## src/rtl/mips_bus_lsu.sv

```systemverilog
// mips_bus_lsu: load/store unit between the multicycle MIPS core and an
// Avalon memory-mapped master port.
//
// Ports:
//   clk, reset                 clock, synchronous active-high reset
//   req_i, we_i, size_i,       core request: start, store/load, size
//   sign_ext_i, addr_i,        (0 byte, 1 half, 2/3 word), load extension,
//   wdata_i                    byte address, right-justified store data
//   busy_o, done_o, rdata_o,   core status: busy, one-cycle completion,
//   misalign_o, timeout_o      extended load data, error flags
//   address, write, read,      Avalon master: word-aligned address,
//   waitrequest, writedata,    strobes, stall, lane-formatted store data,
//   byteenable, readdata       byte lanes, read data
//
// One core request becomes exactly one Avalon transfer. Bus-side fields
// are registered when the request is accepted and held for the whole
// transfer, so they stay stable across waitrequest stalls.
`timescale 1ns/1ps

module mips_bus_lsu #(
  parameter int BIG_ENDIAN_CORE = 1,
  parameter int TIMEOUT_CYCLES  = 0,
  parameter int CNT_WIDTH       = 16
) (
  input  logic        clk,
  input  logic        reset,
  input  logic        req_i,
  input  logic        we_i,
  input  logic [1:0]  size_i,
  input  logic        sign_ext_i,
  input  logic [31:0] addr_i,
  input  logic [31:0] wdata_i,
  output logic        busy_o,
  output logic        done_o,
  output logic [31:0] rdata_o,
  output logic        misalign_o,
  output logic        timeout_o,
  output logic [31:0] address,
  output logic        write,
  output logic        read,
  input  logic        waitrequest,
  output logic [31:0] writedata,
  output logic [3:0]  byteenable,
  input  logic [31:0] readdata
);

  localparam logic [1:0] S_IDLE = 2'd0;
  localparam logic [1:0] S_BUS  = 2'd1;
  localparam logic [1:0] S_DONE = 2'd2;

  localparam bit                   TO_EN   = (TIMEOUT_CYCLES != 0);
  localparam logic [CNT_WIDTH-1:0] TO_LAST = CNT_WIDTH'((TIMEOUT_CYCLES == 0) ? 0 : TIMEOUT_CYCLES - 1);

  logic [1:0]           r_state;
  logic                 r_we;
  logic [1:0]           r_size;
  logic                 r_sign;
  logic [1:0]           r_off;
  logic [CNT_WIDTH-1:0] r_cnt;
  logic [31:0]          r_address;
  logic [31:0]          r_writedata;
  logic [3:0]           r_byteenable;
  logic [31:0]          r_rdata;
  logic                 r_misalign;
  logic                 r_timeout;

  // ---------------------------------------------------------------
  // Request decode (IDLE side)
  // ---------------------------------------------------------------
  logic [1:0]  w_off;
  logic        w_is_byte;
  logic        w_is_half;
  logic        w_misaligned;
  logic [3:0]  w_be;
  logic [31:0] w_wdata;
  logic [7:0]  w_wb0;
  logic [7:0]  w_wb1;

  assign w_off     = addr_i[1:0];
  assign w_is_byte = (size_i == 2'd0);
  assign w_is_half = (size_i == 2'd1);
  // Size 3 is treated as a word everywhere.
  assign w_misaligned = (w_is_half && w_off[0]) ||
                        (!w_is_byte && !w_is_half && (w_off != 2'd0));

  assign w_wb0 = wdata_i[7:0];
  assign w_wb1 = wdata_i[15:8];

  always_comb begin
    w_be = 4'b1111;
    if (w_is_byte) begin
      w_be = 4'b0001 << w_off;
    end else if (w_is_half) begin
      w_be = w_off[1] ? 4'b1100 : 4'b0011;
    end
  end

  // Byte and half data are replicated on every lane so the slave picks
  // the right one via byteenable; no shifting by offset is needed.
  always_comb begin
    w_wdata = wdata_i;
    if (BIG_ENDIAN_CORE != 0) begin
      if (w_is_byte) begin
        w_wdata = {4{w_wb0}};
      end else if (w_is_half) begin
        w_wdata = {2{w_wb0, w_wb1}};
      end else begin
        w_wdata = {wdata_i[7:0], wdata_i[15:8], wdata_i[23:16], wdata_i[31:24]};
      end
    end else begin
      if (w_is_byte) begin
        w_wdata = {4{w_wb0}};
      end else if (w_is_half) begin
        w_wdata = {2{wdata_i[15:0]}};
      end
    end
  end

  // ---------------------------------------------------------------
  // Load data formatting (BUS side, uses latched offset/size/sign)
  // ---------------------------------------------------------------
  logic [7:0]  w_lane [4];
  logic [7:0]  w_hbyte;
  logic [7:0]  w_lbyte;
  logic [15:0] w_half;
  logic [31:0] w_word;
  logic [31:0] w_load;

  genvar gi;
  generate
    for (gi = 0; gi < 4; gi++) begin : g_lane
      assign w_lane[gi] = readdata[8*gi +: 8];
    end
  endgenerate

  // Half accesses are aligned, so the pair is lanes {off[1],0} and {off[1],1}.
  assign w_lbyte = w_lane[{r_off[1], 1'b0}];
  assign w_hbyte = w_lane[{r_off[1], 1'b1}];
  assign w_half  = (BIG_ENDIAN_CORE != 0) ? {w_lbyte, w_hbyte} : {w_hbyte, w_lbyte};
  assign w_word  = (BIG_ENDIAN_CORE != 0) ?
                   {w_lane[0], w_lane[1], w_lane[2], w_lane[3]} : readdata;

  always_comb begin
    w_load = w_word;
    if (r_size == 2'd0) begin
      w_load = {{24{r_sign & w_lane[r_off][7]}}, w_lane[r_off]};
    end else if (r_size == 2'd1) begin
      w_load = {{16{r_sign & w_half[15]}}, w_half};
    end
  end

  logic w_timeout_hit;
  assign w_timeout_hit = TO_EN && (r_cnt == TO_LAST);

  // ---------------------------------------------------------------
  // FSM and registers
  // ---------------------------------------------------------------
  always_ff @(posedge clk) begin
    if (reset) begin
      r_state      <= S_IDLE;
      r_we         <= 1'b0;
      r_size       <= 2'd0;
      r_sign       <= 1'b0;
      r_off        <= 2'd0;
      r_cnt        <= '0;
      r_address    <= 32'd0;
      r_writedata  <= 32'd0;
      r_byteenable <= 4'd0;
      r_rdata      <= 32'd0;
      r_misalign   <= 1'b0;
      r_timeout    <= 1'b0;
    end else begin
      case (r_state)
        S_IDLE: begin
          if (req_i) begin
            r_we       <= we_i;
            r_size     <= size_i;
            r_sign     <= sign_ext_i;
            r_off      <= w_off;
            r_misalign <= w_misaligned;
            r_timeout  <= 1'b0;
            if (w_misaligned) begin
              // No bus access; rdata_o keeps its previous value.
              r_state <= S_DONE;
            end else begin
              r_state      <= S_BUS;
              r_cnt        <= '0;
              r_address    <= {addr_i[31:2], 2'b00};
              r_byteenable <= w_be;
              r_writedata  <= w_wdata;
            end
          end
        end
        S_BUS: begin
          if (waitrequest) begin
            r_cnt <= r_cnt + 1'b1;
            if (w_timeout_hit) begin
              r_state   <= S_DONE;
              r_timeout <= 1'b1;
              r_rdata   <= 32'd0;
            end
          end else begin
            if (!r_we) begin
              r_rdata <= w_load;
            end
            r_state <= S_DONE;
          end
        end
        S_DONE: begin
          r_state <= S_IDLE;
        end
        default: begin
          r_state <= S_IDLE;
        end
      endcase
    end
  end

  // Strobes decode straight from the state so they drop in the same
  // cycle the FSM leaves BUS (including on reset).
  assign read       = (r_state == S_BUS) && !r_we;
  assign write      = (r_state == S_BUS) && r_we;
  assign busy_o     = (r_state != S_IDLE);
  assign done_o     = (r_state == S_DONE);
  assign address    = r_address;
  assign writedata  = r_writedata;
  assign byteenable = r_byteenable;
  assign rdata_o    = r_rdata;
  assign misalign_o = r_misalign;
  assign timeout_o  = r_timeout;

endmodule

```

## config.mk

```make
export PLATFORM = asap7
export DESIGN_NAME = mips_bus_lsu
export DESIGN_NICKNAME = d
export VERILOG_FILES = /design/src/rtl/mips_bus_lsu.sv
export SDC_FILE = /design/constraint.sdc
export NUM_CORES = 1
export LEC_CHECK = 0
export BUFFER_PORTS_ARGS = -buffer_cell BUFx2_ASAP7_75t_R
export CORE_MARGIN = 1.5
export CORE_UTILIZATION = 52
export CORNER = TC
export CTS_CLUSTER_SIZE = 12
export DETAILED_ROUTE_END_ITERATION = 16
export PLACE_DENSITY_LB_ADDON = 0.25
export SKIP_LAST_GASP = 1
export SYNTH_ARGS = -nofsm -noshare
export SYNTH_HDL_FRONTEND = slang
export SYNTH_SLANG_ARGS = --single-unit
```

## constraint.sdc

```tcl
# times in ps, capacitances in fF
create_clock -name clk -period 335 [get_ports clk]
set_input_delay 33.5 -clock clk [delete_from_list [all_inputs] [get_ports clk]]
set_output_delay 33.5 -clock clk [all_outputs]
set_load 5 [all_outputs]
```

## Word-level counts from Yosys, hierarchy flattened

Index checks and enable logic that the tools add are counted.
Widths: inputs -> output; s select.

- Word-level logic and storage cells: 68
- Output and inout bits: 106
- Bits in registers: 107
- Input bits: 104

- Bitwise operators: 8
- Order comparisons: 3
- Reductions and logical operators: 18
- Shift-type cells: 1
- Equality and inequality tests: 6
- Muxes and demuxes: 22

Operators by type and width:

| cell | count |
|---|---|
| $mux 32 | 4 |
| $bmux 8 s2 | 3 |
| $mux 8 | 6 |
| $mux 24 | 1 |
| $mux 16 | 1 |
| $mux 4 | 3 |
| $ge 3x3->1 const B | 3 |
| $not 2->3 | 3 |
| $eq 2x1->1 const B | 3 |
| $logic_not 2->1 | 3 |
| $mux 2 | 3 |
| $reduce_and 3->1 | 2 |
| $logic_and 1x1->1 | 5 |
| $ne 2x2->1 const B | 2 |
| $pmux 2 s2 | 1 |
| $reduce_and 2->1 | 2 |
| $reduce_bool 2->1 | 2 |
| $shl 1x2->4 const A | 1 |
| $logic_not 1->1 | 3 |
| $not 1->1 | 3 |
| $and 1x1->1 | 2 |
| $eq 2x2->1 const B | 1 |
| $logic_or 1x1->1 | 1 |

## Logic depth before layout (Yosys ltp)

Gate-level depths: netlist of run 1.

- Depth in word-level cells: 9
- Gate-level depth with buffers: 7
- Mapped depth without buffers: 4

## Least setup slack after synthesis of run 1

Ideal clock, no wire load.

- Path type: reg-to-reg
- Start point: register r_state[0]
- End point: register r_writedata[15], in the netlist writedata[15]
- Path buffers: 3
- Stages on the path, launching flop included: 7
- Path slack: 84.6 ps
- Setup time: 20.1 ps
- Arrival: 230.3 ps
- Clock period less this slack: 250.4 ps
- Data required time: 314.9 ps
- Cells stage by stage: DFFHQNx1 -> NAND3x2 -> AO21x1 -> BUFx6f -> BUFx6f -> BUFx3 -> OA211x2

- Cells in the longest elaborated chain, start to end: 2

RTL lines:

| element | RTL line | RTL |
|---|---|---|
| from (decl) | 54 | `logic [1:0] r_state;` |
| from (signal assigned) | 160 | `r_state <= S_IDLE;` |
| from (signal assigned) | 184 | `r_state <= S_DONE;` |
| from (signal assigned) | 186 | `r_state <= S_BUS;` |
| $logic_not 2->1 | 173 | `case (r_state)` |
| $reduce_and 3->1 (no source line) | - |  |
| to (signal assigned) | 190 | `r_writedata <= w_wdata;` |
| to (decl) | 61 | `logic [31:0] r_writedata;` |

No other way between the ends.
A chain may end at the register's enable or synchronous reset.

## Worst setup path after layout of run 1

- Start point: register r_state[1]
- End point: register r_writedata[11], in the netlist writedata[11]

The elaborated chain is that of the path after synthesis.

==> results of run 1 <==
repair_timing:
item,CTS,global route
hold buffers,27,1
endpoints found under the hold margin,28,1
setup buffers,0,0
Yosys cell counts:
cell type  number  area, um2
AND2x2         22       1.92
AND3x1          4      0.350
AND4x1          1      0.102
AND4x2          2      0.233
AO211x2         1      0.233
AO21x1         46       4.02
AO221x1        10       1.46
AO22x1          1      0.131
AO32x1          7      0.816
AOI211x1       10       1.75
AOI21x1        16       1.87
AOI221x1       11       2.25
BUFx2          36       2.62
BUFx3           5      0.437
BUFx4f          1      0.117
BUFx6f          7       1.02
DFFHQNx1      107       31.2
INVx1         126       5.51
NAND2x1        57       4.99
NAND3x2         1      0.292
NOR2x1          3      0.262
OA211x2        91       10.6
OA21x2         34       3.47
OA31x2          1      0.219
OR2x2          34       2.97
OR3x1           9      0.787
OR4x1           1      0.102
TIELOx1         1     0.0437
final timing paths:
check / from / end / depth (start not counted)
worst max-delay path: r_state[1]$_SDFFE_PP0P_ / writedata[11]$_SDFFE_PP0P_ / 5
worst min-delay path: readdata[23] / rdata_o[15]$_SDFFE_PP0P_ / 3
worst max register to register: r_state[1]$_SDFFE_PP0P_ / writedata[11]$_SDFFE_PP0P_ / 5
worst min register to register: byteenable[2]$_SDFFE_PP0P_ / byteenable[2]$_SDFFE_PP0P_ / 1
power by group through the flow:
stage | Clock (mW) | Sequential (mW) | Combinational, mW
floorplan | 0 | 0.447 | 0.205
CTS | 0.214 | 0.435 | 0.274
global placement | 0 | 0.451 | 0.265
detailed placement | 0 | 0.451 | 0.267
global route | 0.224 | 0.436 | 0.286
finish | 0.211 | 0.435 | 0.274
critical path: cells and delay by family (launching register included):
kind | cells | cell delay [ps]
DFF | 1 | 89
AOI/OAI and AO/OA | 2 | 63
buffers and inverters | 1 | 32
and+or+nand+nor | 2 | 47
metal layers:
layer | global-route usage [%] | vias up | share of wire, %
M1 | - | 2590 | -
M2 | 22.5 | 3432 | 37
M3 | 18.5 | 489 | 45
M4 | 3.41 | 125 | 12
M5 | 4.50 | 2 | 7.0
M6 | 0 | 0 | 0
M7 | 0 | - | 0
metrics by stage:
step                      worst slack [ps]  power (mW)  hold WS, ps  instances  util, %
final                                 42.9       0.920         4.00        951     65.6
after CTS                             57.7       0.922       0.0978        950     65.6
after floorplan                       84.6       0.652         46.5        647        -
after global routing                  48.8       0.946        0.976        951     65.6
after detailed placement              61.2       0.718         57.8        907     63.0
after global placement                67.3       0.716         58.8        907     63.0
logic make-up after synthesis:
kind of cell | share of synthesized area [%]
and+or+nand+nor | 15.1
other | 0.0548
DFF | 39.1
buffers and inverters | 12.2
AOI/OAI and AO/OA | 33.6
state kept, by name, summed over array words and instances, names as in the netlist:
| name | cells |
|---|---|
| writedata | 32 |
| byteenable | 4 |
| r_sign | 1 |
| r_we | 1 |
| r_state | 2 |
| r_size | 2 |
| misalign_o | 1 |
| rdata_o | 32 |
| address | 30 |
| r_off | 2 |
layout make-up:
type / count / area [um2] / area share [%]
multi-input cells: 362 / 38.9 / 39.4
flip-flops and latches: 107 / 31.2 / 31.6
inverters: 126 / 5.53 / 5.60
tie cells: 3 / 0.131 / 0.133
clock buffers: 12 / 1.40 / 1.42
well taps: 90 / 2.62 / 2.66
repair buffers: 247 / 18.3 / 18.6
clock inverters: 4 / 0.569 / 0.577
==> impl_metrics.env, run 1 <==
export IMPL_path_cells="NAND3x2 -> AO21x2 -> BUFx6f -> NAND2x1 -> OA211x2"
export IMPL_viasPerCell=6.98
export IMPL_combinationalPowerShare_pct=29.8
export IMPL_p_int_mw=0.621
export IMPL_portBuffers=206
export IMPL_final_common_cell="BUFx2"
export IMPL_grt_overflow_total=0
export IMPL_numCtsBuffers=9
export IMPL_wl_m4_um=232
export IMPL_p_seq_share_pct=47.3
export IMPL_via_count=6638
export IMPL_synth_seq_cells=107
export IMPL_power_density_nw_per_um2=9320
export IMPL_clockPowerShare_pct=22.9
export IMPL_hold_violations=0
export IMPL_dpl_hpwl_um=1510
export IMPL_setup_tns_ps=0
export IMPL_place_area_um2=94.6
export IMPL_wire_per_inst_um=2.12
export IMPL_clkLatencyLatePin_ps=66
export IMPL_grt_max_degree=78
export IMPL_io_pin_count=210
export IMPL_antenna_cells=0
export IMPL_criticalPathCategory="reg -> reg"
export IMPL_clk_path_buf_depth=2
export IMPL_m2Wirelength_um=741
export IMPL_area_growth_syn_to_layout_pct=23.6
export IMPL_htreeDepth=3
export IMPL_rows=45
export IMPL_cts_root_buf="BUFx4"
export IMPL_tightest_slew_ps=177
export IMPL_final_antenna_net_count=0
export IMPL_maxSlewHeadroom_pct=44.8
export IMPL_die_h_um=15.4
export IMPL_drive_gt1_share_pct=52.4
export IMPL_path_clk_slew_ps=30
export IMPL_yosysUniqueCellTypes=28
export IMPL_initial_utilization_pct=53.1
export IMPL_clock_skew_ps=4.56
export IMPL_nNetsFinal=960
export IMPL_synth_area_per_cell_um2=0.124
export IMPL_period_needed_ps=292
export IMPL_cts_tree="built"
export IMPL_reg2reg_slack_ps=43
export IMPL_first_pass_iters=5
export IMPL_coreArea_um2=150
export IMPL_fin_crit_sh_pct=87.2
export IMPL_wl_m3_um=898
export IMPL_startpoint_type="flip-flop"
export IMPL_power_share_switching_pct=32.5
export IMPL_final_cell_mix="BUFx2, INVx1, DFFHQNx1"
export IMPL_grt_pass1_vias=6114
export IMPL_die_area_um2=237
export IMPL_drc=0
export IMPL_fillCellCount=793
export IMPL_fmax_mhz=3420
export IMPL_cpPeakStageDelay_ps=89
export IMPL_ir_drop_mv=3.27
export IMPL_routed_wl_um=2010
export IMPL_setup_violations=0
export IMPL_synth_sequential_area_ratio_pct=39.1
export IMPL_slew_violations=0
export IMPL_cp_max_fo=77
export IMPL_stdcell_area_um2=98.6
export IMPL_arrival_ps=346
export IMPL_grt_pass1_wl_um=3030
export IMPL_p_switching_mw=0.298
export IMPL_grt_total_usage_pct=9.96
export IMPL_endpoint_kind="flip-flop"
export IMPL_synth_cells=645
export IMPL_hold_path_class="in -> reg"
export IMPL_critPathRequiredTime_ps=389
export IMPL_p_leak_nw=88.4
export IMPL_maxCapViolCount=0
export IMPL_place_congestion=0.585
export IMPL_die_w_um=15.4
export IMPL_drt_initial_drc_count=171
export IMPL_status="complete, no violations"
export IMPL_cts_resized=0
export IMPL_clock_sinks=107
export IMPL_synth_area_um2=79.8
export IMPL_rsz0062_at_grt="false"
export IMPL_yosysWarningCount=1
export IMPL_slowest_stage="DFFHQNx1"
Note: power is estimated with default switching activity, not from simulation.
==> run 2: changes to the inputs <==
==> constraint.sdc (replaced) <==
# times in ps, capacitances in fF
create_clock -name clk -period 335 [get_ports clk]
set_input_delay 16.75 -clock clk [delete_from_list [all_inputs] [get_ports clk]]
set_output_delay 16.75 -clock clk [all_outputs]
set_load 5 [all_outputs]
==> run 2 against run 1 <==
Register-to-register slack better by 7 ps. Non-clock buffer count up 96. Flip-flop and latch count did not move. Power increased by 4.6%. Cell count up 10%. Core utilization rose by 4.7 points. Global-route usage is 0.67 points higher. Maximum frequency increased by 2.4%. Count of clock-buffer cells in the layout grew 2. Via count rose by 7.8%. Critical path type unchanged.
==> impl_metrics.env, run 2 (synthesis gave the netlist of run 1 again) <==
export IMPL_grt_pass1_vias=6738
export IMPL_cts_root_buf="BUFx4"
export IMPL_viasPerCell=6.83
export IMPL_antenna_cells=0
export IMPL_portBuffers=206
export IMPL_final_setup_worst_slack_ps=49.6
export IMPL_grt_max_degree=72
export IMPL_final_antenna_net_count=0
export IMPL_nNetsFinal=1056
export IMPL_initial_utilization_pct=53.1
export IMPL_rsz0062_at_grt="false"
export IMPL_final_cell_mix="BUFx2, INVx1, DFFHQNx1"
export IMPL_rows=45
export IMPL_pre_cts_slack_ps=71.2
export IMPL_period_needed_ps=285
export IMPL_drive_gt1_share_pct=57.2
export IMPL_final_common_cell="BUFx2"
export IMPL_cts_resized=0
export IMPL_area_growth_syn_to_layout_pct=32.5
export IMPL_status="complete, no violations"
export IMPL_place_congestion=0.584
export IMPL_via_count=7155
export IMPL_dpl_hpwl_um=1530
export IMPL_p_leak_nw=96.2
export IMPL_clock_skew_ps=4.64
export IMPL_stdcell_area_um2=106
export IMPL_power_density_nw_per_um2=9090
export IMPL_htreeDepth=3
export IMPL_path_clk_slew_ps=30
export IMPL_clk_path_buf_depth=2
export IMPL_cp_max_fo=71
export IMPL_io_pin_count=210
export IMPL_arrival_ps=350
export IMPL_stdcell_count=1047
export IMPL_drt_initial_drc_count=175
export IMPL_criticalPathCategory="reg -> reg"
export IMPL_ir_drop_mv=3.72
export IMPL_clkLatencyLatePin_ps=67
export IMPL_maxCapViolCount=0
export IMPL_endpoint_kind="flip-flop"
export IMPL_hold_path_class="in -> reg"
export IMPL_die_w_um=15.4
export IMPL_routed_wl_um=2150
export IMPL_critPathRequiredTime_ps=399
export IMPL_grt_overflow_total=0
export IMPL_fin_crit_sh_pct=85.2
export IMPL_cts_tree="built"
export IMPL_postCtsHoldBufs=102
export IMPL_fillCellCount=789
export IMPL_setup_violations=0
export IMPL_place_area_um2=94.8
export IMPL_setup_tns_ps=0
export IMPL_wire_per_inst_um=2.05
export IMPL_grt_total_usage_pct=10.6
export IMPL_die_h_um=15.4
export IMPL_numCtsBuffers=9
export IMPL_slew_violations=0
export IMPL_tightest_slew_ps=166
export IMPL_dp_cells=909
export IMPL_first_pass_iters=4
export IMPL_die_area_um2=237
export IMPL_postCtsSetupBuffers=0
export IMPL_clock_sinks=107
export IMPL_fmax_mhz=3500
export IMPL_drc=0
export IMPL_hold_violations=0
export IMPL_grt_pass1_wl_um=3250
export IMPL_maxSlewHeadroom_pct=48.2
export IMPL_coreArea_um2=150
export IMPL_startpoint_type="flip-flop"
run 2: cell types whose count changed in the layout (fill, tap and decap cells not counted):
cell / previous run / this run
BUFx10: 2 / 1
CKINVDCx5p33: 1 / 0
BUFx24: 0 / 1
INVx5: 1 / 0
BUFx2: 235 / 329
BUFx6f: 2 / 3
BUFx3: 11 / 12
BUFx4f: 0 / 2
run 2: critical path, stage by stage (launching register included):
cell and delay, ps:
DFFHQNx1 89, NAND3x2 16, AO21x2 31, BUFx6f 28
OR2x2 47, OA211x2 35
run 2: cell type report:
type	instances	area, um2	area share [%]
clock buffer	14	1.87	1.76
sequential	107	31.2	29.5
multi-input combinational	362	38.9	36.7
timing repair buffer	343	25.4	24.0
inverter	126	5.53	5.23
tie	3	0.131	0.124
tap	90	2.62	2.48
clock inverter	2	0.146	0.138
run 2: through the flow:
step,hold slack [ps],total power [mW],util [%]
2_1_floorplan,29.7,0.652,-
3_3_place_gp,49.9,0.717,63.1
3_5_place_dp,50.6,0.719,63.1
4_1_cts,0.0142,0.959,69.4
5_1_grt,-0.227,0.988,70.4
6_report,3.12,0.961,70.4
run 2: final timing paths:
check                                from  depth (start not counted)                       end  slack (ps)
setup reg to reg  r_state[1]$_SDFFE_PP0P_                          5  address[31]$_SDFFE_PP0P_          50
hold / removal                  size_i[0]                          3    r_size[0]$_SDFFE_PP0P_           3
hold reg to reg   misalign_o$_SDFFE_PP0P_                          1   misalign_o$_SDFFE_PP0P_          59
setup / recovery  r_state[1]$_SDFFE_PP0P_                          5  address[31]$_SDFFE_PP0P_          50
run 2: routing by layer:
layer  GRT usage [%]  vias to the layer above  wire [um]
M7                 0                        -          0
M6                 0                        0          0
M5              4.71                        0        145
M4              3.51                      132        267
M3              20.2                      533        970
M2              23.7                     3708        761
M1                 -                     2782          -
run 2: power by group:
part	total [mW]	internal [mW]	switching, mW	leakage (nW)
Sequential	0.434	0.417	0.0173	23.9
Clock	0.232	0.107	0.125	2.59
Combinational	0.296	0.135	0.160	69.7
==> run 3: changes to the inputs <==
--- a/config.mk
+++ b/config.mk
@@ -11,7 +11,7 @@
 export CORNER = TC
 export CTS_CLUSTER_SIZE = 12
 export DETAILED_ROUTE_END_ITERATION = 16
-export PLACE_DENSITY_LB_ADDON = 0.25
+export PLACE_DENSITY = 0.89
 export SKIP_LAST_GASP = 1
 export SYNTH_ARGS = -nofsm -noshare
 export SYNTH_HDL_FRONTEND = slang
==> run 3 against run 2 <==
The run now ends with negative setup slack unresolved. Count of clock-buffer cells in the layout is 1 lower. Maximum frequency is 16% lower. Core utilization is 0.097 points higher. Routed wire length is 3.8% higher. Sequential share of layout area hardly changed. Non-clock buffer count is 1 lower. First-iteration DRC count is 14% higher. Setup slack worse by 53 ps. Critical path type unchanged. Largest cell class unchanged. Highest routed layer unchanged.
==> impl_metrics.env, run 3 (synthesis gave the netlist of run 1 again) <==
export IMPL_seq_area_um2=31.2
export IMPL_grt_max_degree=101
export IMPL_setup_tns_ps=-3.75
export IMPL_p_seq_share_pct=45.4
export IMPL_status="finished with violations"
export IMPL_p_int_mw=0.648
export IMPL_endpoint_kind="flip-flop"
export IMPL_p_leak_nw=96.2
export IMPL_initial_utilization_pct=53.1
export IMPL_final_antenna_net_count=0
export IMPL_path_clk_slew_ps=30
export IMPL_drt_initial_drc_count=199
export IMPL_place_congestion=0.600
export IMPL_viasPerCell=6.91
export IMPL_fillCellCount=717
export IMPL_htreeDepth=3
export IMPL_area_growth_syn_to_layout_pct=32.7
export IMPL_cts_resized=0
export IMPL_tightest_slew_ps=275
export IMPL_grt_use_m3_pct=21.4
export IMPL_grt_pass1_wl_um=3330
export IMPL_maxSlewHeadroom_pct=14.0
export IMPL_critPathRequiredTime_ps=401
export IMPL_final_setup_worst_slack_ps=-3.75
export IMPL_fin_crit_sh_pct=101
export IMPL_fmax_mhz=2950
export IMPL_first_pass_iters=4
export IMPL_clkLatencyLatePin_ps=67
export IMPL_p_switching_mw=0.310
export IMPL_drc=0
export IMPL_grt_total_usage_pct=11.0
export IMPL_drive_gt1_share_pct=57.1
export IMPL_io_pin_count=210
export IMPL_nNetsFinal=1055
export IMPL_period_needed_ps=339
export IMPL_hold_path_class="in -> reg"
export IMPL_place_area_um2=94.9
export IMPL_hold_violations=0
export IMPL_power_share_switching_pct=32.4
export IMPL_reg2reg_slack_ps=-4
export IMPL_via_count=7223
export IMPL_use_m4_pct=3.78
export IMPL_startpoint_type="flip-flop"
export IMPL_wire_per_inst_um=2.13
export IMPL_rows=45
export IMPL_cp_max_fo=100
export IMPL_antenna_cells=0
export IMPL_die_area_um2=237
export IMPL_final_common_cell="BUFx2"
export IMPL_clock_sinks=107
export IMPL_stdcell_area_um2=106
export IMPL_cts_root_buf="BUFx4"
export IMPL_combinationalPowerShare_pct=31.0
export IMPL_rsz0062_at_grt="false"
export IMPL_final_cell_mix="BUFx2, INVx1, DFFHQNx1"
export IMPL_cp_startpoint="r_state[1]$_SDFFE_PP0P_"
export IMPL_cts_tree="built"
export IMPL_maxCapViolCount=0
export IMPL_postCtsSetupBuffers=0
export IMPL_multi_input_area_um2=38.9
export IMPL_portBuffers=206
export IMPL_setup_violations=1
export IMPL_m2_usage_pct=23.3
export IMPL_numCtsBuffers=9
export IMPL_die_w_um=15.4
export IMPL_r2r_start="r_state[1]$_SDFFE_PP0P_"
export IMPL_slew_violations=0
export IMPL_dpl_hpwl_um=1520
export IMPL_arrival_ps=405
export IMPL_cpPeakStageDelay_ps=86
export IMPL_slowest_stage="DFFHQNx1"
export IMPL_power_density_nw_per_um2=9050
export IMPL_busiest_layer="M2"
export IMPL_clk_path_buf_depth=2
export IMPL_coreArea_um2=150
export IMPL_min_delay_start="size_i[0]"
export IMPL_ir_drop_mv=3.85
export IMPL_grt_pass1_vias=6754
export IMPL_violations="negative setup slack"
export IMPL_clock_skew_ps=4.72
export IMPL_die_h_um=15.4
export IMPL_criticalPathCategory="reg -> reg"
export IMPL_grt_overflow_total=0
export IMPL_path_cells="NAND3x2 -> AO21x2 -> BUFx10 -> AOI211x1 -> BUFx2"
export IMPL_routed_wl_um=2230
export IMPL_clockPowerShare_pct=23.5
-- run 3: changes by cell type in the layout (fill, tap and decap cells not counted) --
cell,before,now
INVx5,0,1
BUFx4f,2,0
CKINVDCx6p67,0,1
BUFx10,1,4
INVx3,2,1
BUFx24,1,0
BUFx3,12,10
-- run 3: metrics by stage --
step / setup slack (ps) / std cells / utilization [%] / hold slack (ps) / power [mW]
after floorplan: 84.6 / 647 / - / 29.7 / 0.652
after global placement: 75.6 / 908 / 63.1 / 49.8 / 0.717
final: -3.75 / 1046 / 70.5 / 3.31 / 0.959
after global routing: 47.3 / 1046 / 70.5 / 0.370 / 0.980
after CTS: 63.7 / 1035 / 69.9 / 0.0119 / 0.951
after detailed placement: 71.1 / 908 / 63.1 / 50.4 / 0.720
-- run 3: power by group through the flow --
stage / Sequential (mW) / Clock [mW] / Combinational, mW
6_report: 0.436 / 0.225 / 0.298
5_1_grt: 0.437 / 0.236 / 0.307
4_1_cts: 0.435 / 0.225 / 0.291
3_5_place_dp: 0.452 / 0 / 0.268
3_3_place_gp: 0.451 / 0 / 0.265
2_1_floorplan: 0.447 / 0 / 0.205
-- run 3: area by class of cell --
cell class / instances / share of cell area (%)
inverters: 126 / 5.22
multi-input cells: 362 / 36.7
repair buffers: 342 / 24.0
flip-flops and latches: 107 / 29.5
well taps: 90 / 2.48
clock buffers: 13 / 1.51
tie cells: 3 / 0.124
clock inverters: 3 / 0.496
-- run 3: critical path: cells and delay by family (launching register included) --
kind | cells | cell delay, ps
compound gates | 2 | 80
simple gates | 1 | 25
flops | 1 | 86
buf+inv | 2 | 61
-- run 3: path summary, 6_finish.rpt --
kind         cells past startpoint                    endpoint
min reg2reg                      1     misalign_o$_SDFFE_PP0P_
min                              3      r_size[0]$_SDFFE_PP0P_
max                              5  byteenable[2]$_SDFFE_PP0P_
max reg2reg                      5  byteenable[2]$_SDFFE_PP0P_
-- run 3: what timing repair did --
action / in CTS / in global routing
setup endpoints to repair: 0 / 0
endpoints found under the hold margin: 93 / 11
hold buffers: 111 / 11
-- run 3: layer usage --
metal	up-vias	part of all wire [%]	wire length, um
M7	-	0	0
M6	0	0	0
M5	0	8.2	183
M4	167	13	294
M3	661	46	1020
M2	3615	33	732
M1	2780	-	-
